The PDK used here is ASAP7 with modified .lib files: the timing, capacitance and power values were changed, while the .lef, .gds and wire RC files are unchanged. All results below are for the modified .lib, and differ from what the original PDK gives.

`src/rtl/sanduba_panel_if.sv`:
```
`default_nettype none
`timescale 1ns/1ps
// +----------------------------------------------------------------------------+
// | Module      : sanduba_panel_if                                             |
// | Description : Request/response bundle between the front panel and the      |
// |               sandwich vending FSM.                                        |
// |               master (panel) drives R_green, R_atum, R_bacon, M100, DEV,   |
// |               erro; slave (FSM) drives busy, D100, GREEN, ATUM, BACON.     |
// | Revision    : 1.0 - initial release                                        |
// +----------------------------------------------------------------------------+
interface sanduba_panel_if;
  logic busy;
  logic D100;
  logic GREEN;
  logic ATUM;
  logic BACON;
  logic R_green;
  logic R_atum;
  logic R_bacon;
  logic M100;
  logic DEV;
  logic erro;

  modport master (
    input  busy, D100, GREEN, ATUM, BACON,
    output R_green, R_atum, R_bacon, M100, DEV, erro
  );

  modport slave (
    output busy, D100, GREEN, ATUM, BACON,
    input  R_green, R_atum, R_bacon, M100, DEV, erro
  );
endinterface
`default_nettype wire

```
`src/rtl/sanduba_panel.sv`:
```
`default_nettype none
`timescale 1ns/1ps
// +----------------------------------------------------------------------------+
// | Module      : sanduba_panel                                                |
// | Description : Front-panel request issuer. Synchronizes and debounces the   |
// |               raw buttons/coin sensor, latches presses as pending events   |
// |               and issues them to the vending FSM as one-cycle pulses while |
// |               the FSM is not busy. Counts deliveries/coin returns and      |
// |               flags protocol timeouts.                                     |
// | Ports       : clock, reset (async, active low)                             |
// |               btn_green/btn_atum/btn_bacon/coin_in/btn_dev : raw inputs    |
// |               bus          : FSM handshake (master side)                   |
// |               pending      : latched unissued {dev,coin,bacon,atum,green}  |
// |               *_cnt        : saturating delivery / coin-return counters    |
// |               timeout_err  : sticky protocol-timeout flag                  |
// | Revision    : 1.0 - initial release                                        |
// +----------------------------------------------------------------------------+
module sanduba_panel #(
  parameter int DEBOUNCE_CYCLES = 4,
  parameter int CNT_W           = 8,
  parameter int ACK_WAIT        = 3,
  parameter int DONE_TIMEOUT    = 32
) (
  input  logic               clock,
  input  logic               reset,
  input  logic               btn_green,
  input  logic               btn_atum,
  input  logic               btn_bacon,
  input  logic               coin_in,
  input  logic               btn_dev,
  sanduba_panel_if.master    bus,
  output logic [4:0]         pending,
  output logic [CNT_W-1:0]   green_cnt,
  output logic [CNT_W-1:0]   atum_cnt,
  output logic [CNT_W-1:0]   bacon_cnt,
  output logic [CNT_W-1:0]   coin_ret_cnt,
  output logic               timeout_err
);

  localparam int c_DB_W     = $clog2(DEBOUNCE_CYCLES + 1);
  localparam int c_WAIT_MAX = (ACK_WAIT > DONE_TIMEOUT) ? ACK_WAIT : DONE_TIMEOUT;
  localparam int c_WT_W     = $clog2(c_WAIT_MAX + 1);

  typedef enum logic [1:0] {
    S_IDLE      = 2'd0,
    S_ISSUE     = 2'd1,
    S_WAIT_BUSY = 2'd2,
    S_WAIT_DONE = 2'd3
  } state_t;

  // Bit order shared by pending and the request vector.
  logic [4:0] w_raw;
  assign w_raw = {btn_dev, coin_in, btn_bacon, btn_atum, btn_green};

  logic [4:0] r_sync1;
  logic [4:0] r_sync2;
  logic [4:0] r_evt;

  always_ff @(posedge clock or negedge reset) begin
    if (!reset) begin
      r_sync1 <= '0;
      r_sync2 <= '0;
    end else begin
      r_sync1 <= w_raw;
      r_sync2 <= r_sync1;
    end
  end

  // The event flop fires on the same edge the counter reaches its ceiling, so
  // the pulse is high exactly during the cycle the count first equals it.
  for (genvar i = 0; i < 5; i++) begin : g_debounce
    logic [c_DB_W-1:0] r_db_cnt;
    always_ff @(posedge clock or negedge reset) begin
      if (!reset) begin
        r_db_cnt <= '0;
        r_evt[i] <= 1'b0;
      end else begin
        r_evt[i] <= r_sync2[i] && (r_db_cnt == c_DB_W'(DEBOUNCE_CYCLES - 1));
        if (!r_sync2[i])
          r_db_cnt <= '0;
        else if (r_db_cnt != c_DB_W'(DEBOUNCE_CYCLES))
          r_db_cnt <= r_db_cnt + 1'b1;
      end
    end
  end

  state_t            r_state;
  state_t            w_state_nxt;
  logic [4:0]        r_req;
  logic [4:0]        w_req_nxt;
  logic              r_erro;
  logic              w_erro_nxt;
  logic [c_WT_W-1:0] r_wait;
  logic [c_WT_W-1:0] w_wait_nxt;
  logic              r_timeout;
  logic              w_to_set;
  logic [4:0]        r_pending;
  logic [4:0]        w_clr;
  logic              w_multi;

  // More than one bit set: clearing the lowest set bit leaves something.
  assign w_multi = (r_pending & (r_pending - 5'd1)) != 5'd0;

  always_ff @(posedge clock or negedge reset) begin
    if (!reset) begin
      r_state   <= S_IDLE;
      r_req     <= '0;
      r_erro    <= 1'b0;
      r_wait    <= '0;
      r_timeout <= 1'b0;
      r_pending <= '0;
    end else begin
      r_state   <= w_state_nxt;
      r_req     <= w_req_nxt;
      r_erro    <= w_erro_nxt;
      r_wait    <= w_wait_nxt;
      if (w_to_set)
        r_timeout <= 1'b1;
      // Events landing during ISSUE survive even if their bit is being issued.
      r_pending <= (r_pending & ~w_clr) | r_evt;
    end
  end

  always_comb begin
    w_state_nxt = r_state;
    w_req_nxt   = '0;
    w_erro_nxt  = 1'b0;
    w_wait_nxt  = r_wait;
    w_to_set    = 1'b0;
    w_clr       = '0;
    case (r_state)
      S_IDLE: begin
        if ((r_pending != 5'd0) && !bus.busy) begin
          w_state_nxt = S_ISSUE;
          w_req_nxt   = r_pending;
          w_erro_nxt  = w_multi;
        end
      end
      S_ISSUE: begin
        w_state_nxt = S_WAIT_BUSY;
        w_clr       = r_req;
        w_wait_nxt  = '0;
      end
      S_WAIT_BUSY: begin
        if (bus.busy) begin
          w_state_nxt = S_WAIT_DONE;
          w_wait_nxt  = '0;
        end else if (r_wait == c_WT_W'(ACK_WAIT - 1)) begin
          w_to_set    = 1'b1;
          w_state_nxt = S_IDLE;
        end else begin
          w_wait_nxt  = r_wait + 1'b1;
        end
      end
      S_WAIT_DONE: begin
        if (!bus.busy) begin
          w_state_nxt = S_IDLE;
        end else if (r_wait < c_WT_W'(DONE_TIMEOUT)) begin
          w_wait_nxt = r_wait + 1'b1;
          if (r_wait == c_WT_W'(DONE_TIMEOUT - 1))
            w_to_set = 1'b1;
        end
      end
      default: w_state_nxt = S_IDLE;
    endcase
  end

  // Requests are masked by busy so a pulse can never overlap an FSM episode,
  // even if another source raises busy during the issue cycle.
  assign bus.R_green = r_req[0] & ~bus.busy;
  assign bus.R_atum  = r_req[1] & ~bus.busy;
  assign bus.R_bacon = r_req[2] & ~bus.busy;
  assign bus.M100    = r_req[3] & ~bus.busy;
  assign bus.DEV     = r_req[4] & ~bus.busy;
  assign bus.erro    = r_erro   & ~bus.busy;

  assign pending     = r_pending;
  assign timeout_err = r_timeout;

  // Counter order: green, atum, bacon, coin return.
  logic [3:0]       w_strb;
  logic [3:0]       r_strb_prev;
  logic [CNT_W-1:0] r_cnt [4];

  assign w_strb = {bus.D100, bus.BACON, bus.ATUM, bus.GREEN};

  always_ff @(posedge clock or negedge reset) begin
    if (!reset)
      r_strb_prev <= '0;
    else
      r_strb_prev <= w_strb;
  end

  for (genvar j = 0; j < 4; j++) begin : g_counter
    always_ff @(posedge clock or negedge reset) begin
      if (!reset)
        r_cnt[j] <= '0;
      else if (w_strb[j] && !r_strb_prev[j] && (r_cnt[j] != {CNT_W{1'b1}}))
        r_cnt[j] <= r_cnt[j] + 1'b1;
    end
  end

  assign green_cnt    = r_cnt[0];
  assign atum_cnt     = r_cnt[1];
  assign bacon_cnt    = r_cnt[2];
  assign coin_ret_cnt = r_cnt[3];

endmodule
`default_nettype wire

```
`src/flat_wrapper.sv`:
```
// flat-port wrapper written by rule: the top's interface ports become plain ports
module sanduba_panel_flat 
#(
  parameter int DEBOUNCE_CYCLES = 4,
  parameter int CNT_W           = 8,
  parameter int ACK_WAIT        = 3,
  parameter int DONE_TIMEOUT    = 32
)
  (clock, reset, btn_green, btn_atum, btn_bacon, coin_in, btn_dev, pending, green_cnt, atum_cnt, bacon_cnt, coin_ret_cnt, timeout_err, bus_busy, bus_D100, bus_GREEN, bus_ATUM, bus_BACON, bus_R_green, bus_R_atum, bus_R_bacon, bus_M100, bus_DEV, bus_erro);
  sanduba_panel_if bus_i ();
  input  logic clock;
  input  logic reset;
  input  logic btn_green;
  input  logic btn_atum;
  input  logic btn_bacon;
  input  logic coin_in;
  input  logic btn_dev;
  output logic [4:0] pending;
  output logic [CNT_W-1:0] green_cnt;
  output logic [CNT_W-1:0] atum_cnt;
  output logic [CNT_W-1:0] bacon_cnt;
  output logic [CNT_W-1:0] coin_ret_cnt;
  output logic timeout_err;
  input wire logic [$bits(bus_i.busy)-1:0] bus_busy;
  input wire logic [$bits(bus_i.D100)-1:0] bus_D100;
  input wire logic [$bits(bus_i.GREEN)-1:0] bus_GREEN;
  input wire logic [$bits(bus_i.ATUM)-1:0] bus_ATUM;
  input wire logic [$bits(bus_i.BACON)-1:0] bus_BACON;
  output wire logic [$bits(bus_i.R_green)-1:0] bus_R_green;
  output wire logic [$bits(bus_i.R_atum)-1:0] bus_R_atum;
  output wire logic [$bits(bus_i.R_bacon)-1:0] bus_R_bacon;
  output wire logic [$bits(bus_i.M100)-1:0] bus_M100;
  output wire logic [$bits(bus_i.DEV)-1:0] bus_DEV;
  output wire logic [$bits(bus_i.erro)-1:0] bus_erro;
  assign bus_i.busy = bus_busy;
  assign bus_i.D100 = bus_D100;
  assign bus_i.GREEN = bus_GREEN;
  assign bus_i.ATUM = bus_ATUM;
  assign bus_i.BACON = bus_BACON;
  assign bus_R_green = bus_i.R_green;
  assign bus_R_atum = bus_i.R_atum;
  assign bus_R_bacon = bus_i.R_bacon;
  assign bus_M100 = bus_i.M100;
  assign bus_DEV = bus_i.DEV;
  assign bus_erro = bus_i.erro;
  sanduba_panel #(.DEBOUNCE_CYCLES(DEBOUNCE_CYCLES), .CNT_W(CNT_W), .ACK_WAIT(ACK_WAIT), .DONE_TIMEOUT(DONE_TIMEOUT)) u_core (.clock(clock), .reset(reset), .btn_green(btn_green), .btn_atum(btn_atum), .btn_bacon(btn_bacon), .coin_in(coin_in), .btn_dev(btn_dev), .bus(bus_i), .pending(pending), .green_cnt(green_cnt), .atum_cnt(atum_cnt), .bacon_cnt(bacon_cnt), .coin_ret_cnt(coin_ret_cnt), .timeout_err(timeout_err));
endmodule
```
`config.mk`:
```
export PLATFORM = asap7
export DESIGN_NAME = sanduba_panel_flat
export DESIGN_NICKNAME = d
export VERILOG_FILES = /design/src/rtl/sanduba_panel_if.sv /design/src/rtl/sanduba_panel.sv /design/src/flat_wrapper.sv
export SDC_FILE = /design/constraint.sdc
export NUM_CORES = 1
export LEC_CHECK = 0
export ABC_CLOCK_PERIOD_IN_PS = 485
export CAP_MARGIN = 15
export CORE_MARGIN = 1
export CORE_UTILIZATION = 60
export CORNER = TC
export DETAILED_ROUTE_END_ITERATION = 8
export DONT_BUFFER_PORTS = 1
export PLACE_DENSITY = 0.78
export SYNTH_ARGS = -nofsm -noshare
export SYNTH_HDL_FRONTEND = slang
export SYNTH_SLANG_ARGS = --single-unit
export TC_NLDM_LIB_FILES = /design/modified/asap7sc7p5t_AO_RVT_TT_nldm_211120.lib /design/modified/asap7sc7p5t_INVBUF_RVT_TT_nldm_220122.lib /design/modified/asap7sc7p5t_OA_RVT_TT_nldm_211120.lib /design/modified/asap7sc7p5t_SIMPLE_RVT_TT_nldm_211120.lib /design/modified/asap7sc7p5t_SEQ_RVT_TT_nldm_220123.lib
export TNS_END_PERCENT = 5
```
`constraint.sdc`:
```
# times in ps, capacitances in fF
create_clock -name clock -period 485 [get_ports clock]
set_input_delay 97 -clock clock [delete_from_list [all_inputs] [get_ports clock]]
set_output_delay 97 -clock clock [all_outputs]
set_load 5 [all_outputs]
```
`asap7_excerpts/config.mk`:
```
# Some lines of asap7/config.mk
# The design's config.mk overrides what is set with ?=.
export DONT_USE_CELLS          = *x1p*_ASAP7* *xp*_ASAP7*
export DONT_USE_CELLS          += SDF* ICG*
export IO_PLACER_H             ?= M4
export IO_PLACER_V             ?= M5
export MIN_ROUTING_LAYER       ?= M2
export MIN_CLK_ROUTING_LAYER   ?= M4
export MAX_ROUTING_LAYER       ?= M7
```
`asap7_excerpts/tech.lef`:
```
# Some lines of asap7/lef/asap7_tech_1x_201209.lef
LAYER M2
  TYPE ROUTING ;
  DIRECTION HORIZONTAL ;
  WIDTH 0.018 ;
  PITCH 0.045 0.036 ;
END M2
LAYER M3
  TYPE ROUTING ;
  DIRECTION VERTICAL ;
  PITCH 0.036 ;
  WIDTH 0.018 ;
END M3
LAYER M4
  TYPE ROUTING ;
  DIRECTION HORIZONTAL ;
  PITCH 0.048 ;
  WIDTH 0.024 ;
END M4
LAYER M5
  TYPE ROUTING ;
  DIRECTION VERTICAL ;
  PITCH 0.048 ;
  WIDTH 0.024 ;
END M5
LAYER M6
  TYPE ROUTING ;
  DIRECTION HORIZONTAL ;
  PITCH 0.064 ;
  WIDTH 0.032 ;
END M6
LAYER M7
  TYPE ROUTING ;
  DIRECTION VERTICAL ;
  PITCH 0.064 ;
  WIDTH 0.032 ;
  TYPE ROUTING ;
  DIRECTION VERTICAL ;
END M7
# Some lines of asap7/lef/asap7sc7p5t_28_R_1x_220121a.lef
SITE asap7sc7p5t
  CLASS CORE ;
  SIZE 0.054 BY 0.270 ;
END asap7sc7p5t
```
`asap7_excerpts/setRC.tcl`:
```
# Some lines of asap7/setRC.tcl
# kohm/um and fF/um, for estimates until the routed wires are extracted.
set_layer_rc -layer M2 -resistance 4.62311E-02 -capacitance 1.84542E-01
set_layer_rc -layer M3 -resistance 3.63251E-02 -capacitance 1.53955E-01
set_layer_rc -layer M4 -resistance 2.03083E-02 -capacitance 1.89434E-01
set_layer_rc -layer M5 -resistance 1.93005E-02 -capacitance 1.71593E-01
set_layer_rc -layer M6 -resistance 1.18619E-02 -capacitance 1.76146E-01
set_layer_rc -layer M7 -resistance 1.25311E-02 -capacitance 1.47030E-01
set_wire_rc -signal -resistance 3.23151E-02 -capacitance 1.73323E-01
set_wire_rc -clock -resistance 5.13971E-02 -capacitance 1.44549E-01
```
`asap7_excerpts/modified/cells.lib`:
```
/* modified .lib: these are not the original PDK's values */
/* Excerpt of the modified library that the flow read. It holds, for a selection of cell families,
   the type with the most instances after synthesis. Some cells of the worst setup path after layout
   are included. Delay tables are given for some arcs of that path, cut to the rows and columns near
   its slews and loads. The other tables are samples, cut to their first index points. All files
   have the units and conditions of the first. Other cells, attributes and tables are omitted. */
/* /design/modified/asap7sc7p5t_AO_RVT_TT_nldm_211120.lib (modified) */
library (asap7sc7p5t_AO_RVT_TT_nldm_211120) {
  delay_model : table_lookup;
  capacitive_load_unit (1,ff);
  leakage_power_unit : "1pW";
  time_unit : "1ps";
  voltage_unit : "1V";
  nom_voltage : 0.7;
  lu_table_template (delay_template_7x7_x1) {
    variable_1 : input_net_transition;
    variable_2 : total_output_net_capacitance;
  }
  cell (AOI21x1_ASAP7_75t_R) {
    area : 0.11664;
    leakage_power () {
      value : 142.194;
    }
    pin (Y) {
      direction : output;
      function : "(!A1 * !B) + (!A2 * !B)";
      timing () {
        related_pin : "A1";
        timing_sense : negative_unate;
        timing_type : combinational;
        cell_rise (delay_template_7x7_x1) {
          index_1 ("5, 10");
          index_2 ("0.36, 0.72, 1.44");
          values ( \
            "11.3491, 13.4715, 17.5497", \
            "13.0814, 15.1837, 19.2863" \
          );
        }
      }
    }
    pin (A1) {
      direction : input;
      capacitance : 0.967892;
    }
    pin (A2) {
      direction : input;
      capacitance : 0.838061;
    }
    pin (B) {
      direction : input;
      capacitance : 0.986902;
    }
  }
}
/* /design/modified/asap7sc7p5t_INVBUF_RVT_TT_nldm_220122.lib (modified) */
library (asap7sc7p5t_INVBUF_RVT_TT_nldm_211120) {
  lu_table_template (delay_template_7x7_x1) {
    variable_1 : input_net_transition;
    variable_2 : total_output_net_capacitance;
  }
  power_lut_template (power_template_7x7_x1) {
    variable_1 : input_transition_time;
    variable_2 : total_output_net_capacitance;
  }
  cell (BUFx2_ASAP7_75t_R) {
    area : 0.0729;
    leakage_power () {
      value : 150.069;
    }
    pin (Y) {
      direction : output;
      function : "A";
      timing () {
        related_pin : "A";
        timing_sense : positive_unate;
        timing_type : combinational;
        cell_rise (delay_template_7x7_x1) {
          index_1 ("5, 10, 20");
          index_2 ("1.44, 2.88");
          values ( \
            "27.9367, 33.4064", \
            "30.8693, 36.224", \
            "36.1986, 41.5894" \
          );
        }
      }
    }
    pin (A) {
      direction : input;
      capacitance : 0.582364;
    }
  }
  cell (INVx1_ASAP7_75t_R) {
    area : 0.04374;
    leakage_power () {
      value : 65.9949;
    }
    pin (Y) {
      direction : output;
      function : "!A";
      timing () {
        related_pin : "A";
        timing_sense : negative_unate;
        timing_type : combinational;
        cell_rise (delay_template_7x7_x1) {
          index_1 ("80, 160");
          index_2 ("1.44, 2.88, 5.76");
          values ( \
            "36.8415, 50.7503, 71.1587", \
            "50.1792, 69.5099, 97.9497" \
          );
        }
      }
      internal_power () {
        related_pin : "A";
        rise_power (power_template_7x7_x1) {
          index_1 ("5, 10");
          index_2 ("0.72, 1.44");
          values ( \
            "0.0887505, 0.0910726", \
            "0.084853, 0.0870437" \
          );
        }
      }
    }
    pin (A) {
      direction : input;
      capacitance : 0.700519;
    }
  }
}
/* /design/modified/asap7sc7p5t_OA_RVT_TT_nldm_211120.lib (modified) */
library (asap7sc7p5t_OA_RVT_TT_nldm_211120) {
  lu_table_template (delay_template_7x7_x1) {
    variable_1 : input_net_transition;
    variable_2 : total_output_net_capacitance;
  }
  cell (OAI21x1_ASAP7_75t_R) {
    area : 0.11664;
    leakage_power () {
      value : 165.3;
    }
    pin (Y) {
      direction : output;
      function : "(!A1 * !A2) + (!B)";
      timing () {
        related_pin : "A1";
        timing_sense : negative_unate;
        timing_type : combinational;
        cell_rise (delay_template_7x7_x1) {
          index_1 ("5, 10");
          index_2 ("0.72, 1.44");
          values ( \
            "10.0217, 12.786", \
            "11.4931, 14.2852" \
          );
        }
      }
    }
    pin (A1) {
      direction : input;
      capacitance : 1.37938;
    }
    pin (A2) {
      direction : input;
      capacitance : 1.1811;
    }
    pin (B) {
      direction : input;
      capacitance : 1.55086;
    }
  }
}
/* /design/modified/asap7sc7p5t_SIMPLE_RVT_TT_nldm_211120.lib (modified) */
library (asap7sc7p5t_SIMPLE_RVT_TT_nldm_211120) {
  lu_table_template (delay_template_7x7_x1) {
    variable_1 : input_net_transition;
    variable_2 : total_output_net_capacitance;
  }
  power_lut_template (power_template_7x7_x1) {
    variable_1 : input_transition_time;
    variable_2 : total_output_net_capacitance;
  }
  cell (AND2x2_ASAP7_75t_R) {
    area : 0.08748;
    leakage_power () {
      value : 149.786;
    }
    pin (Y) {
      direction : output;
      function : "(A * B)";
      timing () {
        related_pin : "A";
        timing_sense : positive_unate;
        timing_type : combinational;
        cell_rise (delay_template_7x7_x1) {
          index_1 ("5, 10, 20");
          index_2 ("1.44, 2.88");
          values ( \
            "32.3756, 38.3457", \
            "34.3938, 40.3458", \
            "38.2401, 44.1819" \
          );
        }
      }
    }
    pin (A) {
      direction : input;
      capacitance : 0.608991;
    }
    pin (B) {
      direction : input;
      capacitance : 0.663166;
    }
  }
  cell (MAJx2_ASAP7_75t_R) {
    area : 0.13122;
    leakage_power () {
      value : 206.473;
    }
    pin (Y) {
      direction : output;
      function : "(A * B) + (A * C) + (B * C)";
      timing () {
        related_pin : "A";
        timing_sense : positive_unate;
        timing_type : combinational;
        cell_rise (delay_template_7x7_x1) {
          index_1 ("5, 10, 20");
          index_2 ("1.44, 2.88");
          values ( \
            "21.3704, 25.1625", \
            "22.8251, 26.6096", \
            "26.015, 29.7847" \
          );
        }
      }
    }
    pin (A) {
      direction : input;
      capacitance : 0.519928;
    }
    pin (B) {
      direction : input;
      capacitance : 0.981108;
    }
    pin (C) {
      direction : input;
      capacitance : 0.834339;
    }
  }
  cell (NAND2x1_ASAP7_75t_R) {
    area : 0.08748;
    leakage_power () {
      value : 166.961;
    }
    pin (Y) {
      direction : output;
      function : "(!A) + (!B)";
      timing () {
        related_pin : "A";
        timing_sense : negative_unate;
        timing_type : combinational;
        cell_rise (delay_template_7x7_x1) {
          index_1 ("5, 10");
          index_2 ("0.72, 1.44, 2.88");
          values ( \
            "14.7355, 18.9446, 27.1544", \
            "17.1713, 21.5187, 29.701" \
          );
        }
      }
    }
    pin (A) {
      direction : input;
      capacitance : 1.00999;
    }
    pin (B) {
      direction : input;
      capacitance : 1.01014;
    }
  }
  cell (NOR2x1_ASAP7_75t_R) {
    area : 0.08748;
    leakage_power () {
      value : 97.6547;
    }
    pin (Y) {
      direction : output;
      function : "(!A * !B)";
      timing () {
        related_pin : "A";
        timing_sense : negative_unate;
        timing_type : combinational;
        cell_rise (delay_template_7x7_x1) {
          index_1 ("5, 10");
          index_2 ("0.72, 1.44");
          values ( \
            "13.7693, 17.9317", \
            "16, 20.1953" \
          );
        }
      }
    }
    pin (A) {
      direction : input;
      capacitance : 1.27173;
    }
    pin (B) {
      direction : input;
      capacitance : 1.29182;
    }
  }
  cell (OR3x1_ASAP7_75t_R) {
    area : 0.08748;
    leakage_power () {
      value : 112.617;
    }
    pin (Y) {
      direction : output;
      function : "(A) + (B) + (C)";
      timing () {
        related_pin : "A";
        timing_sense : positive_unate;
        timing_type : combinational;
        cell_rise (delay_template_7x7_x1) {
          index_1 ("5, 10, 20");
          index_2 ("0.72, 1.44, 2.88");
          values ( \
            "12.1073, 14.8921, 20.1844", \
            "13.6322, 16.4118, 21.7124", \
            "16.2484, 19.0347, 24.3412" \
          );
        }
      }
    }
    pin (A) {
      direction : input;
      capacitance : 0.745301;
    }
    pin (B) {
      direction : input;
      capacitance : 0.696858;
    }
    pin (C) {
      direction : input;
      capacitance : 0.697218;
    }
  }
  cell (TIEHIx1_ASAP7_75t_R) {
    area : 0.04374;
    leakage_power () {
      value : 1.47308;
    }
    pin (H) {
      direction : output;
      function : "1";
    }
  }
  cell (XNOR2x2_ASAP7_75t_R) {
    area : 0.16038;
    leakage_power () {
      value : 444.69;
    }
    pin (Y) {
      direction : output;
      function : "(A * B) + (!A * !B)";
      timing () {
        related_pin : "A";
        timing_sense : positive_unate;
        timing_type : combinational;
        when : "B";
        cell_rise (delay_template_7x7_x1) {
          index_1 ("5, 10");
          index_2 ("1.44, 2.88");
          values ( \
            "32.8458, 38.389", \
            "34.5776, 40.1201" \
          );
        }
      }
      internal_power () {
        related_pin : "B";
        when : "!A";
        rise_power (power_template_7x7_x1) {
          index_1 ("5, 10, 20");
          index_2 ("1.44, 2.88, 5.76");
          values ( \
            "0.381959, 0.388073, 0.39408", \
            "0.378871, 0.384731, 0.390519", \
            "0.374324, 0.380184, 0.3863" \
          );
        }
      }
    }
    pin (A) {
      direction : input;
      capacitance : 0.885116;
    }
    pin (B) {
      direction : input;
      capacitance : 0.855717;
    }
  }
}
/* /design/modified/asap7sc7p5t_SEQ_RVT_TT_nldm_220123.lib (modified) */
library (asap7sc7p5t_SEQ_RVT_TT_nldm_220123) {
  lu_table_template (delay_template_7x7) {
    variable_1 : input_net_transition;
    variable_2 : total_output_net_capacitance;
  }
  power_lut_template (passive_power_template_7x1) {
    variable_1 : input_transition_time;
  }
  cell (DFFASRHQNx1_ASAP7_75t_R) {
    area : 0.37908;
    leakage_power () {
      value : 378.007;
    }
    pin (QN) {
      direction : output;
      function : "IQN";
      timing () {
        related_pin : "CLK";
        timing_sense : non_unate;
        timing_type : rising_edge;
        cell_fall (delay_template_7x7) {
          index_1 ("40, 80, 160");
          index_2 ("5.76, 11.52");
          values ( \
            "151.74, 187.656", \
            "165.392, 201.315", \
            "184.001, 219.894" \
          );
        }
      }
    }
    pin (CLK) {
      direction : input;
      capacitance : 0.425867;
      internal_power () {
        when : "(!D * !RESETN * !SETN * !QN)";
        rise_power (passive_power_template_7x1) {
          index_1 ("5, 10");
          values ( \
            "0.221622, 0.21921" \
          );
        }
      }
    }
    pin (D) {
      direction : input;
      capacitance : 0.516745;
    }
    pin (RESETN) {
      direction : input;
      capacitance : 0.680607;
    }
    pin (SETN) {
      direction : input;
      capacitance : 0.993094;
    }
    ff (IQN,IQNN) {
      clear : "!SETN";
      clocked_on : "CLK";
      next_state : "!D";
      preset : "!RESETN";
    }
  }
}
```
(results with the modified .lib)
Use of the excerpt's cells after synthesis

Cells by type:

| cell type                     | number | area (µm²) |
|---|---|---|
| DFFASRHQNx1                   | 86     | 32.601 |
| INVx1                         | 58     | 2.537 |
| NOR2x1                        | 26     | 2.274 |
| OAI21x1                       | 20     | 2.333 |
| XNOR2x2                       | 19     | 3.047 |
| AND2x2                        | 18     | 1.575 |
| NAND2x1                       | 17     | 1.487 |
| OR3x1                         | 16     | 1.400 |
| AOI21x1                       | 8      | 0.933 |
| BUFx2                         | 6      | 0.437 |
| MAJx2                         | 1      | 0.131 |
| TIEHIx1                       | 1      | 0.044 |
| types not in the excerpt (21) | 73     | 8.311 |
| all cells                     | 349    | 57.110 |

Cell delays on the worst setup path of the routed design

With extracted wires. A load is pins plus wire; the timer also models wire resistance, so a delay can differ from the table's value at that load.

Path type: register to output
Launch clock arrival: 117.3 ps

Arcs:

| cell type   | timing arc | edge in and out | wire delay to the input (ps) | slew at the input (ps) | fanout | output load (fF) | cell delay (ps) |
|---|---|---|---|---|---|---|---|
| DFFASRHQNx1 | CLK -> QN  | rise -> fall    | 0.0                          | 69.9                   | 6      | 6.52             | 166.5 |
| INVx1       | A -> Y     | fall -> rise    | 0.5                          | 104.6                  | 1      | 5.13             | 74.2 |

Arrival time: 358.9 ps
Data required time: 388.0 ps
Path slack: 29.1 ps

(results with the modified .lib)
==> results.md <==
- Leading post-synthesis cells by cell area: DFFASRHQNx1_ASAP7_75t_R (57%), XNOR2x2_ASAP7_75t_R (5.3%), INVx1_ASAP7_75t_R (4.4%), OAI21x1_ASAP7_75t_R (4.1%), NOR2x1_ASAP7_75t_R (4.0%)
- Post-layout min period: 456 ps
- Final GP Congestion: 0.527
- Insertion delay to the later sink of the worst-skew pair: 120 ps
- Synth unique cells: 33
- Critical Path Fanout Max: 6
- Count of final setup violators: 0
- Max transition margin: between 20% and 30%
- Number of I/O port buffers: 0
- Flop and latch count out of synthesis: 86
- Total negative slack: 0 ps
- Most used cells in the layout excluding fill and tap cells: DFFASRHQNx1_ASAP7_75t_R (86), TIEHIx1_ASAP7_75t_R (86), INVx1_ASAP7_75t_R (58), BUFx2_ASAP7_75t_R (42), NOR2x1_ASAP7_75t_R (26)
- Share of post-route cells with drive strength above 1: between 20 and 25%
- Via count of the first global-routing pass: roughly 3200
- Global routing usage summed across all routing layers: between 7 and 8%
- Endpoint kind of the worst setup timing path: output port
- Adder-Cell Fraction of Synth Area: less than 1%
- Number of buffers on the longest clock path: 2
- Total DRC errors in the routed layout: 0
- Portion of the clock cycle consumed by the worst path in the final layout: a little over nine tenths
- Inserted Clock Buffers: 9
- Number of diodes: 0
- Number of hold violations in the final report: 0
- Static leakage: just over 50 nW
- Post-route design area: roughly 66 sq um
- Proportion of synthesized chip area in sequential cells: 57.1%
- Final Slew Violations: 0
- CTS Root Buffer Type: BUFx2_ASAP7_75t_R
- Post-route setup slack: approximately 29 ps
- RSZ-0062 raised after global routing: no
- Number of standard cells after synthesis: about 350
- Number of buffer and inverter instances along the worst setup path: 1
- Number of filler cells placed in the layout: about 450
- Relative area change from synthesis to final layout: 16.3%
- Clock Pin Slew Worst Setup and Hold Paths: 73 ps
- Worst endpoint data arrival time: between 300 and 400 ps
- Sum of net half-perimeters after detailed placement: 601 um
- Max-cap check violation count: 0
- Max Freq: about 2.2 GHz
- Area enclosed by the die boundary: roughly 140 sq um
- Clock tree from TritonCTS: built
- Number of H-tree levels: 3
- Post-route clock skew: about 14 ps
- Cell taking the most area after synthesis: DFFASRHQNx1_ASAP7_75t_R
- Setup WS pre-CTS: approximately 81 ps
- Standard cell area after detailed placement: ~62 sq um
- Number of clock sinks seen by CTS: 86
- Initial standard-cell utilization of the core: between 60% and 70%
- M3 wire len: approximately 430 um
- Maximum number of pins on one net before global-route repair: 87
- Number of nets in the layout: ~490
- Detail Route M4 WL: 89 um
- Simple logic cell fraction of the synthesized area: between 15 and 20%
- Count of pins on the block boundary: 56
- Total detailed-routing wirelength: around 860 um
- Initial DRC Count: 76
- Critical Path RT: roughly 390 ps
- Crit-path leading delay family: flip-flops
- Area fraction in compound gates after synthesis: between 10% and 20%
- Critical path, cell by cell: INVx1
- Highest cell delay on the worst timing path: 166 ps
- P per Cell Area: approximately 9700 mW/mm^2
- Outcome: finished clean
- Class of the tightest hold or removal check: input pin to async pin
- Post-synthesis xor/xnor area fraction: 7.05%
- Max VDD drop: between 3 and 4 mV
- Synthesis Warnings: 1
- Type of the setup path with the least slack: flop to output port
- Gr ovfl total: 0
- Die width: between 10 and 15 um
- Startpoint type of the worst setup path: flop
- Per-cell via count in the routed design: roughly 6
- Main combinational cell family by area after synthesis: simple AND/OR/NAND/NOR gates
- Measured slew at the worst slew-check pin: ~230 ps
- Wire length of the first global-routing pass: ~1400 um
- Post-synthesis area per instance: between 0.15 and 0.2 sq um
- Final antenna-violating net count: 0
- Area of the placeable core: around 92 sq um
- Per-cell routed wire length: about 1.6 um
- Area fraction of the dominant cell type after synthesis: between 50% and 60%
- Floorplan row count: 35
- Cell with the largest stage delay on the worst path: DFFASRHQNx1_ASAP7_75t_R
- DR pass1 iterations: 3
- Die extent in y: approximately 12 um
- Via count of the routed design: roughly 3400
- Summed instance area of the synthesized netlist: roughly 57 sq um
- DRT M2 WL: between 300 and 400 um
-- flip-flops by register name, summed over array words and instances (netlist names) --
register	cells
u_core.atum_cnt	8
u_core.bacon_cnt	8
u_core.coin_ret_cnt	8
u_core.g_debounce.r_db_cnt	15
u_core.green_cnt	8
u_core.pending	5
u_core.r_erro	1
u_core.r_evt	5
u_core.r_req	5
u_core.r_state	2
u_core.r_strb_prev	4
u_core.r_sync1	5
u_core.r_sync2	5
u_core.r_wait	6
u_core.timeout_err	1
-- worst paths after layout --
kind                                                 from                         endpoint  slack [ps]  cells past startpoint
max                           u_core.pending[0]$_DFF_PN0_                       pending[0]          29                      1
max reg2reg                u_core.atum_cnt[0]$_DFFE_PN0P_   u_core.atum_cnt[5]$_DFFE_PN0P_          63                      4
min                                                 reset  u_core.bacon_cnt[6]$_DFFE_PN0P_          12                      3
min in group clock                               bus_busy     u_core.r_wait[2]$_DFFE_PN0P_          13                      4
max in group asynchronous                           reset    u_core.r_state[0]$_DFFE_PN0P_         373                      3
min reg2reg                   u_core.r_sync1[1]$_DFF_PN0_      u_core.r_sync2[1]$_DFF_PN0_          66                      1
-- cell usage after synthesis --
| master | instances |
|---|---|
| AND5x1_ASAP7_75t_R | 2 |
| OAI21x1_ASAP7_75t_R | 20 |
| OR5x1_ASAP7_75t_R | 2 |
| NOR2x1_ASAP7_75t_R | 26 |
| XNOR2x2_ASAP7_75t_R | 19 |
| AND2x2_ASAP7_75t_R | 18 |
| AND4x1_ASAP7_75t_R | 4 |
| BUFx4f_ASAP7_75t_R | 1 |
| AND4x2_ASAP7_75t_R | 1 |
| AO21x1_ASAP7_75t_R | 6 |
| NOR3x1_ASAP7_75t_R | 2 |
| OA21x2_ASAP7_75t_R | 4 |
| OR4x1_ASAP7_75t_R | 12 |
| OR2x2_ASAP7_75t_R | 3 |
| BUFx3_ASAP7_75t_R | 3 |
| DFFASRHQNx1_ASAP7_75t_R | 86 |
| AND3x1_ASAP7_75t_R | 8 |
| INVx2_ASAP7_75t_R | 1 |
| BUFx2_ASAP7_75t_R | 6 |
| OR3x1_ASAP7_75t_R | 16 |
| NAND2x1_ASAP7_75t_R | 17 |
| XNOR2x1_ASAP7_75t_R | 1 |
| XOR2x2_ASAP7_75t_R | 5 |
| NAND3x2_ASAP7_75t_R | 1 |
| INVx3_ASAP7_75t_R | 1 |
| MAJx2_ASAP7_75t_R | 1 |
| OAI22x1_ASAP7_75t_R | 3 |
| TIEHIx1_ASAP7_75t_R | 1 |
| AOI21x1_ASAP7_75t_R | 8 |
| OA211x2_ASAP7_75t_R | 9 |
| INVx1_ASAP7_75t_R | 58 |
| AOI211x1_ASAP7_75t_R | 3 |
| INVx4_ASAP7_75t_R | 1 |
-- kinds of logic after synthesis --
group / count (synthesis)
xor+xnor: 25
fa+ha+maj: 1
flops: 86
buf+inv: 71
compound gates: 53
simple gates: 112
other cells: 1
-- final cells by class --
class                           instances  area, sq um  area share [%]
Timing Repair Buffer                   39         3.02            4.54
Tap cell                               70         2.04            3.07
Clock buffer                           10        0.802            1.21
Clock inverter                          6        0.569           0.856
Tie cell                               86         3.76            5.66
Multi-Input combinational cell        191         20.9            31.4
Sequential cell                        86         32.6            49.1
Inverter                               61         2.76            4.15
-- where the power goes --
| group | internal, mW | switching (mW) |
|---|---|---|
| Sequential | 0.206 | 0.0741 |
| Clock | 0.0266 | 0.0751 |
| Combinational | 0.0892 | 0.176 |
| Total | 0.322 | 0.325 |
-- routing by layer --
layer  vias to the layer above  global-route usage [%]  share of wire, %
M1                        1283                       -                 -
M2                        1848                    17.0                36
M3                         198                    16.4                50
M4                          37                    3.45                10
M5                           0                    2.51               3.9
M6                           0                       0                 0
M7                           -                       0                 0
-- what timing repair did --
item / CTS / global route
hold buffers: 31 / 3
hold endpoints to repair: 117 / 19
endpoints found under the setup margin: 0 / 1
setup buffers: 0 / 2
-- tightest hold or removal path, cell delays in order --
cell,delay [ps]
BUFx2_ASAP7_75t_R,22
BUFx2_ASAP7_75t_R,29
BUFx8_ASAP7_75t_R,68
-- per-stage QoR --
stage	utilization, %	power, mW	cells	hold slack, ps
6_report	72.3	0.647	549	12.1
5_1_grt	72.3	0.672	549	3.97
4_1_cts	71.9	0.647	544	1.86
3_5_place_dp	67.8	0.539	497	62.1
3_3_place_gp	67.8	0.533	497	62.1
2_1_floorplan	-	0.518	434	61.9
No activity file was read; power rests on OpenSTA's default activity.
